$ cat src/rtl/serial_pkg.sv
// Shared definitions for the bit-serial subtractor.
// State encodings, default width and the gate primitives the cell is built from.
package serial_pkg;

  typedef enum logic [1:0] {
    IDLE = 2'd0,
    RUN  = 2'd1,
    DONE = 2'd2
  } state_t;

  localparam int SERIAL_N = 8;

  function automatic logic xor3(input logic p, input logic q, input logic r);
    return p ^ q ^ r;
  endfunction

  function automatic logic and2(input logic p, input logic q);
    return p & q;
  endfunction

  function automatic logic or2(input logic p, input logic q);
    return p | q;
  endfunction

  function automatic logic invert(input logic p);
    return ~p;
  endfunction

endpackage

$ cat src/rtl/fs1.sv
// One-bit full-subtractor cell: d = x - y - bin, bo = borrow out.
// Composed from the xor3/and2/or2/invert gate primitives.
module fs1
  import serial_pkg::*;
(
  input  logic x,
  input  logic y,
  input  logic bin,
  output logic d,
  output logic bo
);

  logic x_n;
  logic xy;
  logic gen;
  logic prop;

  assign x_n  = invert(x);
  assign xy   = xor3(x, y, 1'b0);
  assign gen  = and2(x_n, y);
  assign prop = and2(invert(xy), bin);
  assign d    = xor3(x, y, bin);
  assign bo   = or2(gen, prop);

endmodule

$ cat src/rtl/serial_sub.sv
// Bit-serial N-bit subtractor (a - b, LSB first) behind a start/done handshake.
// Optional signed-overflow output enabled by defining SERIAL_SUB_OVF_EN.
module serial_sub
  import serial_pkg::*;
#(
  parameter int N = SERIAL_N
) (
  input  logic         clk,
  input  logic         reset,
  input  logic         start,
  input  logic [N-1:0] a,
  input  logic [N-1:0] b,
  output logic         busy,
  output logic         done,
  output logic [N-1:0] diff,
`ifdef SERIAL_SUB_OVF_EN
  output logic         bout,
  output logic         ovf
`else
  output logic         bout
`endif
);

  localparam int CW = $clog2(N) + 1;

  state_t        state;
  state_t        state_nx;
  logic [N-1:0]  sa;
  logic [N-1:0]  sb;
  logic          br;
  logic [CW-1:0] cnt;
  logic          d;
  logic          bo;
  logic          last;

`ifdef SERIAL_SUB_OVF_EN
  logic          a_s;
  logic          b_s;
`endif

  assign last = (cnt == CW'(N - 1));

  fs1 u_fs1 (
    .x   (sa[0]),
    .y   (sb[0]),
    .bin (br),
    .d   (d),
    .bo  (bo)
  );

  // State register.
  always_ff @(posedge clk) begin
    if (reset) state <= IDLE;
    else       state <= state_nx;
  end

  // Next-state logic; DONE always falls back to IDLE.
  always_comb begin
    state_nx = state;
    unique case (state)
      IDLE:    if (start) state_nx = RUN;
      RUN:     if (last)  state_nx = DONE;
      DONE:    state_nx = IDLE;
      default: state_nx = IDLE;
    endcase
  end

  // Handshake outputs decoded from the state.
  always_comb begin
    busy = (state != IDLE);
    done = (state == DONE);
  end

  // Datapath: operand capture, one bit per RUN cycle, result latch.
  always_ff @(posedge clk) begin
    if (reset) begin
      sa   <= '0;
      sb   <= '0;
      br   <= 1'b0;
      cnt  <= '0;
      diff <= '0;
      bout <= 1'b0;
`ifdef SERIAL_SUB_OVF_EN
      a_s  <= 1'b0;
      b_s  <= 1'b0;
      ovf  <= 1'b0;
`endif
    end else begin
      unique case (state)
        IDLE: begin
          if (start) begin
            sa   <= a;
            sb   <= b;
            br   <= 1'b0;
            cnt  <= '0;
            diff <= '0;
            bout <= 1'b0;
`ifdef SERIAL_SUB_OVF_EN
            a_s  <= a[N-1];
            b_s  <= b[N-1];
            ovf  <= 1'b0;
`endif
          end
        end
        RUN: begin
          diff <= {d, diff[N-1:1]};
          sa   <= sa >> 1;
          sb   <= sb >> 1;
          br   <= bo;
          cnt  <= cnt + CW'(1);
          if (last) begin
            bout <= bo;
`ifdef SERIAL_SUB_OVF_EN
            // d is the result MSB being shifted in on this edge.
            ovf  <= (a_s != b_s) & (d != a_s);
`endif
          end
        end
        default: ;
      endcase
    end
  end

endmodule

$ cat config.mk
export PLATFORM = ihp-sg13g2
export DESIGN_NAME = serial_sub
export DESIGN_NICKNAME = d
export VERILOG_FILES = /design/src/rtl/serial_pkg.sv /design/src/rtl/fs1.sv /design/src/rtl/serial_sub.sv
export SDC_FILE = /design/constraint.sdc
export NUM_CORES = 1
export LEC_CHECK = 0
export ABC_AREA = 1
export ABC_CLOCK_PERIOD_IN_PS = 1600
export BUFFER_PORTS_ARGS = -buffer_cell sg13g2_buf_2
export CORE_MARGIN = 20
export CORE_UTILIZATION = 32
export DETAILED_ROUTE_END_ITERATION = 10
export HOLD_SLACK_MARGIN = 0.15
export PLACE_DENSITY = 0.53
export REMOVE_ABC_BUFFERS = 1
export SLEW_MARGIN = 5
export SYNTH_ARGS = -nofsm -noshare
export SYNTH_HDL_FRONTEND = slang
export SYNTH_SLANG_ARGS = --single-unit
$ cat constraint.sdc
create_clock -name clk -period 1.6 [get_ports clk]
set_input_delay 0.08 -clock clk [delete_from_list [all_inputs] [get_ports clk]]
set_output_delay 0.08 -clock clk [all_outputs]
set_load 0.02 [all_outputs]
==> Yosys cells after proc, flatten, opt, wreduce, memory -nomap -nowiden <==
Cells that the tools add are included.
{ "word_totals": {"ff_bits": 32, "output_inout_bits": 11, "word_cells": 41} }
{ "classes": {"reduce_logical": 6, "n_bitwise": 7, "mux": 15, "addsub": 1, "eq_ne": 5} }
{ "ops": {"columns": ["operator", "n"], "rows": [
  ["$pmux W8 S2", 3],
  ["$mux W8", 3],
  ["$pmux W4 S2", 1],
  ["$add A4 B1 Y4 const B", 1],
  ["$eq A4 B3 Y1 const B", 1],
  ["$mux W2", 2],
  ["$mux W4", 1],
  ["$ne A2 B2 Y1 const B", 2],
  ["$pmux W1 S2", 2],
  ["$pmux W2 S2", 1],
  ["$reduce_and A2 Y1", 2],
  ["$reduce_bool A2 Y1", 2],
  ["$reduce_and A3 Y1", 1],
  ["$and A1 B1 Y1", 2],
  ["$eq A2 B1 Y1 const B", 1],
  ["$eq A2 B2 Y1 const B", 1],
  ["$logic_not A2 Y1", 1],
  ["$mux W1", 2],
  ["$not A1 Y1", 2],
  ["$xor A1 B1 Y1", 2],
  ["$or A1 B1 Y1", 1]
]} }

==> Longest topological paths before layout <==
Gate-level depths: netlist (run 1).
{ "depth": {"depth_word": 6, "ltp_mapped": 7} }

==> By module <==
From an unflattened synthesis (run 1), not the netlist that was laid out.
{ "hier_totals": {"cells_unflattened": 172, "area_unflattened_um2": 2815.6} }
{ "by_module_without_submodules": {"columns": ["module", "area_each_um2", "instances", "cells_per_inst"], "rows": [
  ["serial_sub", 2726.7, 1, 161],
  ["fs1", 88.9, 1, 11]
]} }

==> Worst setup path before layout (run 1) <==
No wires, ideal clock.
{ "synth_path": {"path_type": "reg-to-reg", "from": "register state[0]", "to": "register cnt[2]", "n_path_buf": 1, "t_arrival_ps": 650, "stages_incl_launch_ff": 7, "setup_time_ps": 124, "path_slack_ps": 826, "path_cell_list": "dfrbpq_1 > inv_2 > nor2_2 > buf_8 > a21oi_1 > nand2b_1 > a21oi_1"} }
{ "synth_via": {"elab_chain_cells": 3, "word_cells_on_any_way": 6, "cone_classes": "eq/ne (2); mux (1); reduce/logical (3)"} }
{ "synth_lines": {"columns": ["element", "line", "rtl"], "rows": [
  ["start: declaration", "serial_sub.sv:26", "state_t state;"],
  ["start signal: assignment", "serial_sub.sv:54", "else state <= state_nx;"],
  ["$eq A2 B1 Y1 or $logic_not A2 Y1 (tied branches)", "serial_sub.sv:89", "unique case (state)"],
  ["$reduce_bool A2 Y1 (no line) or $ne A2 B2 Y1 (tied branches)", null, null],
  ["$reduce_and A2 Y1 (no line)", null, null],
  ["end signal: assignment", "serial_sub.sv:110", "cnt <= cnt + CW'(1);"],
  ["end: declaration", "serial_sub.sv:31", "logic [CW-1:0] cnt;"]
]} }
Parallel ways exist; a longest one is shown, timed or not.
A chain may end at the register's enable or synchronous reset.

==> Worst setup path in the final report (run 1) <==
{ "layout_path": {"from": "register state[0]", "to": "register bout"} }
{ "layout_via": {"elab_chain_cells": 3, "word_cells_on_any_way": 7, "cone_classes": "eq/ne (3); mux (1); reduce/logical (3)"} }
{ "layout_lines": {"columns": ["element", "line", "rtl"], "rows": [
  ["$eq A2 B1 Y1 or $logic_not A2 Y1 (tied branches)", "serial_sub.sv:89", null],
  ["$ne A2 B2 Y1 (no line) or $reduce_bool A2 Y1 (tied branches)", null, null],
  ["$reduce_and A3 Y1 (no line)", null, null],
  ["end signal: assignment", "serial_sub.sv:112", "bout <= bo;"],
  ["end: declaration", "serial_sub.sv:20", "output logic bout"]
]} }
Parallel ways exist; a longest one is shown, timed or not.

==> summary.txt, run 1 <==
Timing
  • Count of pins over their slew limit: 0
  • Post-layout min period: 1.04 ns
  • Final TNS setup: 0 ns
  • Transition time at the pin with the least slew margin: a little under 0.3 ns
  • Number of max-fanout violations in the final report: 0
  • Smallest setup slack after layout: 0.555 ns
  • Timing-limited maximum frequency: 957 MHz
  • Post-route clock period utilization: approximately two thirds
  • Setup-failing EPs final: 0
  • Unrepaired setup endpoints after global routing: false
  • Headroom to the max-slew limit: 88.2%
  • Final Skew: 0.00561 ns
  • Hold Vio Cnt, Final: 0

Setup path
  • Capture point of the critical path: bout
  • Element type at the critical path start: flop
  • Cell with the biggest individual delay on the critical path: sg13g2_dfrbpq_1
  • Cell breakdown of the critical path: inv_2 -> nor2_2 -> buf_1 -> buf_1 -> nand2_1 -> nand2_1 -> nor2b_1
  • Launch point of the worst path: state[0]
  • Flop2flop setup slack: ~0.56 ns
  • FF-to-FF path depth: 7
  • Start-to-end type of the worst setup path: reg2reg
  • Delay contributed by the slowest stage of the critical path: 0.21 ns
  • Required time at the worst-slack endpoint: 1.70 ns
  • Critical register-to-register path endpoint: bout
  • Worst reg2reg startpoint: state[0]
  • Data arrival time of the worst path: 1.15 ns
  • Peak fanout along the critical path: 8
  • Type of element capturing the critical path: flop

CTS
  • CTS H-tree depth: 3
  • Maximum clock path buffer count: 2
  • Clock transition at the registers of the reported paths: 0.04 ns
  • Clock latency on the worst-skew pair: 0.22 ns
  • Root Driver: sg13g2_buf_4
  • Number of buffers inserted to repair setup after CTS: 0
  • TritonCTS Sinks: 32
  • TritonCTS clock tree: done
  • Clock buffers created by TritonCTS: 9
  • Number of gates given a new drive strength after cts: 0

Layout
  • Area growth, synth to finish: 31.9%
  • Number of antenna repair diodes: 0
  • Storage cell area: 1570 um^2
  • Finished layout cell area: 3650 um^2
  • Final net count: 281
  • Most used cells in the layout excluding fill and tap cells: sg13g2_a21oi_1, sg13g2_dfrbpq_1, sg13g2_tiehi
  • Filler Cells Inserted: 523
  • Commonest non-fill, non-tap cell in the layout: sg13g2_a21oi_1
  • Footprint of the multi-input gates: roughly 1000 um^2
  • Number of non-filler instances in the completed layout: 260
  • Share of final-layout standard cells stronger than drive strength 1: 15.8%

Global routing
  • Initial antenna violation count: 0
  • Via count of the first global-routing pass: 1,395
  • Overflow left after global routing: 0
  • Pin count of the biggest net entering global routing: 9
  • Total Routing Usage GR: 4.21%
  • Global-route wire length before repair: 8090 um

Pwr
  • Share of power burned in registers: 67.1%
  • Proportion of power drawn by combinational gates: 9.8%
  • Max rail drop VDD: 2640 uV
  • Tot Pwr: 1710 uW
  • Internal power: ~1400 uW
  • Share of total power consumed by net switching: 17.4%
  • Net Switching: 298 uW
  • P_leak: 0.287 uW
  • Power per cell area: approximately 470 nW/um^2
  • Part of the power in the clock network: 23.1%

Placement
  • Detailed-placement wirelength estimate: 3810 um
  • # placed instances: 236
  • Number of buffers inserted by port buffering: 29
  • Pre-CTS WS: 0.568 ns
  • Post-Place Cell Area: 3270 um^2
  • Final Wtd Congestion: 0.506

Logic synthesis
  • Share of synthesized area occupied by flip-flops and latches: 56.7%
  • Top cell type by total area after synthesis: sg13g2_dfrbpq_1
  • Top post-synthesis cells by area: sg13g2_dfrbpq_1, sg13g2_a21oi_1, sg13g2_o21ai_1
  • Number of storage elements in the synthesis netlist: 32
  • Mean cell area of the mapped netlist: 16.3 um^2
  • Area share of the largest cell type after synthesis: 56.7%
  • Yosys warnings: 1
  • Synth Instances: between 150 and 200
  • Post-synthesis instance area: 2770 um^2
  • Number of distinct library cells after synthesis: 19

Route
  • Detailed-route via count: 1,325
  • Via density per instance: 5.10
  • Antenna Violating Nets Remaining: 0
  • Detailed Routing Iterations Pass 1: 4
  • Number of remaining DRC errors: 0
  • First DRT Iteration DRCs: 37
  • Wire length reported by the detailed router: 5000 um
  • Drt wl/cell: 19.2 um

Floorplanning
  • Starting density of the core: 34.4%
  • Total core area: 8050 um^2
  • Number of placement rows: 23
  • Overall die height: 133 um
  • Total I/O pin count: 30
  • Tapcells: 0
  • Area of the die: approximately 18,000 um^2
  • Die X: 133 um

Job
  • Number of max-capacitance violations reported: 0

Outcome
  • Result of the run: finished clean

Hold path
  • Cells on Worst Hold Path: 4
  • Worst min path class: in2reg
==> worst min-delay path by stage <==
stage	from	to	slack [ns]
after floorplan	reset	br	0.13
after global placement	a[7]	sa[7]	0.28
after detailed placement	reset	state[0]	0.28
after CTS	b[6]	sb[6]	0.15
after global routing	b[6]	sb[6]	0.15
final	b[6]	sb[6]	0.15
==> kinds of logic after synthesis <==
group                  after synthesis  synth area share, %
AO/OA/AOI/OAI                       64                 21.8
AND/OR/NAND/NOR                     50                 14.8
flip-flops                          32                 56.7
buffers and inverters               22                 6.03
XOR/XNOR                             1                0.525
other                                1                0.262
==> power groups by stage <==
stage               logic [uW]  clock network, uW  registers (uW)
floorplan                 89.6                  0            1160
global placement           146                  0            1160
detailed placement         146                  0            1160
CTS                        169                411            1150
global route               190                447            1150
finish                     168                396            1150
==> sequential cells by signal (all words and copies together) (netlist names) <==
register	flops
sb	8
bout	1
state	2
cnt	4
br	1
diff	8
sa	8
==> routing by layer <==
layer	up-vias	routed length, um	GRT usage [%]
Metal1	750	-	-
Metal2	567	2580	9.86
Metal3	8	2370	7.27
Metal4	0	50	0.0268
Metal5	-	0	0
==> Yosys cell counts <==
| cell type | count |
|---|---|
| sg13g2_a21oi_1 | 35 |
| sg13g2_dfrbpq_1 | 32 |
| sg13g2_o21ai_1 | 19 |
| sg13g2_nor2b_1 | 16 |
| sg13g2_nor2_1 | 15 |
| sg13g2_nand2_1 | 11 |
| sg13g2_inv_1 | 10 |
| sg13g2_a22oi_1 | 9 |
| sg13g2_buf_1 | 5 |
| sg13g2_buf_2 | 5 |
| sg13g2_nand3_1 | 5 |
| sg13g2_a21oi_2 | 1 |
| sg13g2_buf_8 | 1 |
| sg13g2_inv_2 | 1 |
| sg13g2_nand2b_1 | 1 |
| sg13g2_nor2_2 | 1 |
| sg13g2_nor3_1 | 1 |
| sg13g2_tiehi | 1 |
| sg13g2_xnor2_1 | 1 |
==> repair_timing <==
item	in CTS	in global routing
setup endpoints to repair	0	0
hold endpoints to repair	17	0
hold buffers	15	0
==> critical path: cells and delay by family, from the launching register on <==
family,cells,cell delay (ns)
buf+inv,3,0.42
flops,1,0.21
simple gates,4,0.29
==> stage by stage <==
stage               util, %  hold slack [ns]
global placement       40.6            0.275
detailed placement     40.6            0.277
finish                 45.3            0.146
global route           45.3            0.153
floorplan                 -            0.133
CTS                    45.3            0.150
==> final cells by class <==
cell class | count | share of cell area [%]
Clock buffer | 9 | 3.58
Multi-Input combinational cell | 115 | 28.1
Sequential cell | 32 | 43.0
Timing Repair Buffer | 61 | 17.3
Tie cell | 32 | 6.36
Inverter | 11 | 1.69
No activity file was read; power rests on OpenSTA's default activity.
==> run 2, diff against run 1 <==
--- a/config.mk
+++ b/config.mk
@@ -6,7 +6,7 @@
 export NUM_CORES = 1
 export LEC_CHECK = 0
 export ABC_AREA = 1
-export ABC_CLOCK_PERIOD_IN_PS = 1600
+export ABC_CLOCK_PERIOD_IN_PS = 1000
 export BUFFER_PORTS_ARGS = -buffer_cell sg13g2_buf_2
 export CORE_MARGIN = 20
 export CORE_UTILIZATION = 32
==> constraint.sdc (replaced) <==
create_clock -name clk -period 1 [get_ports clk]
set_input_delay 0.05 -clock clk [delete_from_list [all_inputs] [get_ports clk]]
set_output_delay 0.05 -clock clk [all_outputs]
set_load 0.02 [all_outputs]
==> run 2 against run 1 <==
Power grew 61%. First-iteration DRC count grew 27%. Combinational power grew 78%. Critical path type is now in2reg. Largest power group unchanged.
==> summary.txt, run 2 (synthesized netlist as in run 1, its figures left out) <==
Timing
  • Final Skew: 0.00463 ns
  • Headroom to the max-slew limit: 90.6%
  • Number of max-fanout violations in the final report: 0
  • Transition time at the pin with the least slew margin: between 0.2 and 0.25 ns
  • Hold Vio Cnt, Final: 0
  • Post-layout min period: 0.918 ns
  • Setup-failing EPs final: 0
  • Unrepaired setup endpoints after global routing: true
  • Count of pins over their slew limit: 0
  • Post-route clock period utilization: 91.8%
  • Timing-limited maximum frequency: 1090 MHz

Route
  • Wire length on Metal3: between 2000 and 2500 um
  • Detailed-route via count: around 1,300
  • Sum of routed wire segments on Metal2: 2560 um
  • Number of remaining DRC errors: 0
  • Detail Route Metal4 WL: about 40 um
  • Wire length reported by the detailed router: 4970 um
  • Detailed Routing Iterations Pass 1: 4
  • Via density per instance: 4.94
  • First DRT Iteration DRCs: 47
  • Antenna Violating Nets Remaining: 0
  • Drt wl/cell: 18.7 um

Hold path
  • Cells on Worst Hold Path: 2
  • Worst min path class: reg2reg
  • Capture endpoint of the worst hold path: cnt[2]
  • Startpoint of the worst hold path: cnt[2]

Outcome
  • Result of the run: finished clean

Layout
  • Most used cells in the layout excluding fill and tap cells: sg13g2_a21oi_1, sg13g2_buf_2, sg13g2_dfrbpq_1, sg13g2_tiehi, sg13g2_o21ai_1
  • Number of antenna repair diodes: 0
  • Area growth, synth to finish: 36.5%
  • Final net count: 287
  • Share of final-layout standard cells stronger than drive strength 1: 18.8%
  • Commonest non-fill, non-tap cell in the layout: sg13g2_a21oi_1
  • Finished layout cell area: about 3800 um^2
  • Biggest registers after layout: diff (8), sa (8), sb (8)
  • Filler Cells Inserted: 494

Setup path
  • Critical register-to-register path endpoint: bout
  • Required time at the worst-slack endpoint: 1.10 ns
  • Flop2flop setup slack: 0.11 ns
  • Worst reg2reg startpoint: state[0]
  • Element type at the critical path start: input port
  • Peak fanout along the critical path: 8
  • FF-to-FF path depth: 8
  • Start-to-end type of the worst setup path: in2reg
  • Type of element capturing the critical path: flop
  • Data arrival time of the worst path: 1.01 ns

CTS
  • TritonCTS clock tree: done
  • Maximum clock path buffer count: 2
  • CTS H-tree depth: 3
  • Clock transition at the registers of the reported paths: 0.04 ns
  • Clock buffers created by TritonCTS: 9
  • Clock latency on the worst-skew pair: approximately 0.22 ns
  • Number of buffers inserted to repair setup after CTS: 0
  • Root Driver: sg13g2_buf_4
  • TritonCTS Sinks: 32

Global routing
  • Initial antenna violation count: 0
  • Overflow left after global routing: 0
  • Global-route wire length before repair: 8030 um
  • Pin count of the biggest net entering global routing: 9
  • Total Routing Usage GR: 4.23%
  • Via count of the first global-routing pass: 1,412

Pwr
  • Power per cell area: 732 nW/um^2
  • Share of power burned in registers: 66.5%
  • Proportion of power drawn by combinational gates: around 11%
  • Max rail drop VDD: around 6500 uV
  • Tot Pwr: 2770 uW
  • Part of the power in the clock network: 22.7%
  • P_leak: between 0.2 and 0.3 uW
  • Internal power: 2290 uW
  • Net Switching: between 400 and 500 uW
  • Share of total power consumed by net switching: 17.1%

Floorplanning
  • Number of placement rows: 23
  • Starting density of the core: between 30% and 40%
  • Area of the die: between 15,000 and 20,000 um^2
  • Overall die height: 133 um
  • Total core area: about 8000 um^2
  • Die X: 133 um
  • Tapcells: 0
  • Total I/O pin count: 30

Placement
  • Detailed-placement wirelength estimate: 3830 um
  • Final Wtd Congestion: 0.498
  • Post-Place Cell Area: about 3300 um^2
  • Number of buffers inserted by port buffering: 29

Job
  • Number of max-capacitance violations reported: 0
-- run 2: cell types whose count changed in the layout (fill, tap and decap cells not counted) --
cell	before	now
sg13g2_buf_1	17	11
sg13g2_dlygate4sd3_1	15	18
sg13g2_buf_4	9	11
sg13g2_buf_2	29	34
sg13g2_buf_8	0	2
-- run 2: routing by layer --
layer,vias up,part of all wire [%],track usage (%)
Metal1,764,-,-
Metal2,544,51,9.75
Metal3,7,48,7.35
Metal4,0,0.80,0.0804
Metal5,-,0,0
-- run 2: repair_timing --
item | in CTS | in global routing
gates resized for setup | 0 | 5
setup endpoints to repair | 0 | 12
endpoints found under the hold margin | 23 | 0
hold buffers | 18 | 0
-- run 2: how the worst max path moves through the flow --
| stage | startpoint | endpoint | slack (ns) | cells past startpoint |
|---|---|---|---|---|
| after detailed placement | state[0] | diff[4] | 0.08 | 6 |
| final | start | diff[4] | 0.08 | 6 |
| after global routing | state[0] | bout | -0.008 | 8 |
| after CTS | start | diff[4] | 0.05 | 6 |
| after global placement | state[0] | diff[4] | 0.09 | 6 |
| after floorplan | state[0] | bout | -0.15 | 7 |
-- run 2: layout make-up --
class | instances | area, um^2 | area share, %
Sequential cell | 32 | 1570 | 41.5
Multi-Input combinational cell | 115 | 1030 | 27.2
Timing Repair Buffer | 67 | 758 | 20.1
Tie cell | 32 | 232 | 6.15
Clock buffer | 9 | 131 | 3.46
Inverter | 11 | 61.7 | 1.63
-- run 2: power groups by stage --
stage	Clock [uW]	Combinational [uW]	Sequential (uW)
after floorplan	0	143	1860
after global placement	0	252	1860
after detailed placement	0	253	1860
after CTS	653	296	1840
after global routing	706	336	1840
final	628	299	1840
-- run 2: stage by stage --
| stage | utilization (%) | setup TNS, ns | setup WS [ns] | instances | hold slack (ns) |
|---|---|---|---|---|---|
| 3_5_place_dp | 41.4 | 0 | 0.0798 | 239 | 0.203 |
| 3_3_place_gp | 41.4 | 0 | 0.0899 | 239 | 0.202 |
| 4_1_cts | 46.7 | 0 | 0.0468 | 266 | 0.292 |
| 5_1_grt | 46.9 | -0.00793 | -0.00793 | 266 | 0.320 |
| 6_report | 46.9 | 0 | 0.0817 | 266 | 0.290 |
| 2_1_floorplan | - | -0.756 | -0.146 | 190 | 0.103 |
-- run 2: worst max-delay path, stage by stage --
cell                  delay (ns)
sg13g2_dlygate4sd3_1        0.36
sg13g2_buf_2                0.08
sg13g2_o21ai_1              0.21
sg13g2_buf_2                0.19
sg13g2_a22oi_1              0.07
sg13g2_nor2_1               0.06
==> run 3, diff against run 2 <==
--- a/config.mk
+++ b/config.mk
@@ -5,14 +5,13 @@
 export SDC_FILE = /design/constraint.sdc
 export NUM_CORES = 1
 export LEC_CHECK = 0
-export ABC_AREA = 1
 export ABC_CLOCK_PERIOD_IN_PS = 1000
 export BUFFER_PORTS_ARGS = -buffer_cell sg13g2_buf_2
 export CORE_MARGIN = 20
 export CORE_UTILIZATION = 32
 export DETAILED_ROUTE_END_ITERATION = 10
 export HOLD_SLACK_MARGIN = 0.15
-export PLACE_DENSITY = 0.53
+export PLACE_DENSITY = 0.52
 export REMOVE_ABC_BUFFERS = 1
 export SLEW_MARGIN = 5
 export SYNTH_ARGS = -nofsm -noshare
==> run 3 against run 2 <==
Largest cell class unchanged. Critical endpoint is now sb[0]. Die area up 9.4%. Register-to-register slack got worse by 0.03 ns. Combinational power is 5% higher. Fmax fell by 0.17%. Core utilization fell by 4.0 points.
==> summary.txt, run 3 <==
Timing
  • Smallest setup slack after layout: 0.0801 ns
  • Final Skew: roughly 0.0063 ns
  • Unrepaired setup endpoints after global routing: false
  • Setup-failing EPs final: 0
  • Final TNS setup: 0 ns
  • Number of max-fanout violations in the final report: 0
  • Headroom to the max-slew limit: 92.4%
  • Post-Route Hold Slack: 0.198 ns
  • Timing-limited maximum frequency: approximately 1100 MHz
  • Post-layout min period: 0.920 ns
  • Post-route clock period utilization: 92.0%
  • Count of pins over their slew limit: 0
  • Transition time at the pin with the least slew margin: 0.191 ns
  • Hold Vio Cnt, Final: 0

Setup path
  • Cell breakdown of the critical path: nand2b_2 -> buf_4 -> mux2_1 -> nor2_1 -> nor3_2
  • Type of element capturing the critical path: flop
  • Start-to-end type of the worst setup path: reg2reg
  • Required time at the worst-slack endpoint: 1.10 ns
  • Flop2flop setup slack: 0.08 ns
  • Cell with the biggest individual delay on the critical path: sg13g2_dfrbpq_2
  • Element type at the critical path start: flop
  • Delay contributed by the slowest stage of the critical path: 0.23 ns
  • Data arrival time of the worst path: slightly above 1 ns
  • Worst reg2reg startpoint: state[1]
  • Launch point of the worst path: state[1]
  • Peak fanout along the critical path: 8

Floorplanning
  • Die X: about 140 um
  • Tapcells: 0
  • Starting density of the core: around a third
  • Area of the die: 19,400 um^2
  • Total I/O pin count: 30
  • Total core area: 9340 um^2
  • Overall die height: 139 um
  • Number of placement rows: 25

Route
  • Detailed Routing Iterations Pass 1: 4
  • Via density per instance: roughly 5
  • Wire length reported by the detailed router: roughly 5400 um
  • Antenna Violating Nets Remaining: 0
  • Detailed-route via count: 1,316
  • Drt wl/cell: 20.4 um
  • First DRT Iteration DRCs: 34
  • Number of remaining DRC errors: 0

Layout
  • Share of final-layout standard cells stronger than drive strength 1: 28.1%
  • Commonest non-fill, non-tap cell in the layout: sg13g2_nor2_1
  • Final net count: around 280
  • Final Core Density: 42.9%
  • Number of antenna repair diodes: 0
  • Biggest registers after layout: diff (8), sa (8), sb (8)
  • Area growth, synth to finish: 27.4%
  • Most used cells in the layout excluding fill and tap cells: sg13g2_nor2_1, sg13g2_buf_2, sg13g2_tiehi

CTS
  • Clock latency on the worst-skew pair: 0.22 ns
  • Root Driver: sg13g2_buf_4
  • Clock buffers created by TritonCTS: 9
  • TritonCTS Sinks: 32
  • CTS H-tree depth: 3
  • Maximum clock path buffer count: 2
  • Clock transition at the registers of the reported paths: 0.04 ns
  • TritonCTS clock tree: done

Pwr
  • Share of power burned in registers: 66.1%
  • Power per cell area: 691 nW/um^2
  • Internal power: 2300 uW
  • Share of total power consumed by net switching: 17.0%
  • P_leak: 0.351 uW
  • Max rail drop VDD: 3620 uV
  • Tot Pwr: 2770 uW
  • Part of the power in the clock network: 22.6%
  • Net Switching: 469 uW
  • Proportion of power drawn by combinational gates: 11.4%

Hold path
  • Startpoint of the worst hold path: start
  • Worst min path class: in2reg

Logic synthesis
  • Synth Instances: 168
  • Number of storage elements in the synthesis netlist: 32
  • Most used DFF post-synth: sg13g2_dfrbpq_1
  • Number of distinct library cells after synthesis: 28
  • Top cell type by total area after synthesis: sg13g2_dfrbpq_1
  • Yosys warnings: 1
  • Area share of the largest cell type after synthesis: 49.9%
  • Post-synth top cells: sg13g2_nor2_1, sg13g2_dfrbpq_1, sg13g2_mux2_1
  • Most used standard cell by instance count after synthesis: sg13g2_nor2_1
  • Top post-synthesis cells by area: sg13g2_dfrbpq_1, sg13g2_mux2_1, sg13g2_nor2_1
  • Mean cell area of the mapped netlist: around 19 um^2
  • Share of synthesized area occupied by flip-flops and latches: 49.9%
  • Post-synthesis instance area: 3140 um^2

Global routing
  • Initial antenna violation count: 0
  • Overflow left after global routing: 0
  • Global-route wire length before repair: 8910 um
  • Pin count of the biggest net entering global routing: 9
  • Via count of the first global-routing pass: 1,471
  • Total Routing Usage GR: 4.19%

Job
  • Number of max-capacitance violations reported: 0

Placement
  • Pre-CTS WS: 0.0314 ns
  • Number of buffers inserted by port buffering: 29
  • Detailed-placement wirelength estimate: 4120 um
  • Final Wtd Congestion: 0.481

Outcome
  • Result of the run: finished clean
run 3: layout make-up:
cell class	instances	area, um^2
tie	32	232
inverter	3	16.3
clock buffer	9	131
fill	595	5340
sequential	32	1570
timing repair buffer	67	722
multi-input combinational	120	1340
run 3: timing repair:
| item | CTS | global route |
|---|---|---|
| hold buffers | 17 | 0 |
| endpoints found under the hold margin | 21 | 0 |
| setup endpoints to repair | 0 | 24 |
| setup buffers | 0 | 0 |
| gates resized for setup | 0 | 2 |
run 3: cell families (layout without fill, tap and decap cells):
| family | Yosys count | in the layout | share of synthesized area [%] |
|---|---|---|---|
| AND/OR/NAND/NOR | 81 | 81 | 25.6 |
| flip-flops | 32 | 32 | 49.9 |
| AO/OA/AOI/OAI | 21 | 21 | 6.79 |
| multiplexers | 15 | 15 | 8.66 |
| buffers and inverters | 15 | 79 | 7.50 |
| XOR/XNOR | 3 | 3 | 1.39 |
| other | 1 | 32 | 0.231 |
run 3: worst max-delay path, delay by kind of cell, from the launching register on:
kind | cells | cell delay [ns]
simple gates | 3 | 0.26
mux | 1 | 0.17
buf+inv | 1 | 0.14
flops | 1 | 0.23
run 3: metrics by stage:
stage | std cells | cell area [um^2]
4_1_cts | 263 | 4000
3_5_place_dp | 237 | 3590
6_report | 263 | 4010
5_1_grt | 263 | 4010
2_1_floorplan | 187 | 3150
3_3_place_gp | 237 | 3590
run 3: metal layers:
metal	global-route usage [%]	wire length, um	vias up
Metal1	-	-	754
Metal5	0	0	-
Metal4	0	45	0
Metal2	10.6	2920	549
Metal3	6.65	2400	13
run 3: power by group through the flow:
stage               logic, uW  clock network, uW  registers, uW
floorplan                 175                  0           1840
global placement          277                  0           1850
detailed placement        275                  0           1850
CTS                       317                657           1830
global route              349                713           1830
finish                    314                624           1830
run 3: final timing paths:
kind,to,depth (start not counted)
hold / removal,bout,5
setup / recovery,sb[0],5
setup reg to reg,sb[0],5
hold reg to reg,diff[0],2
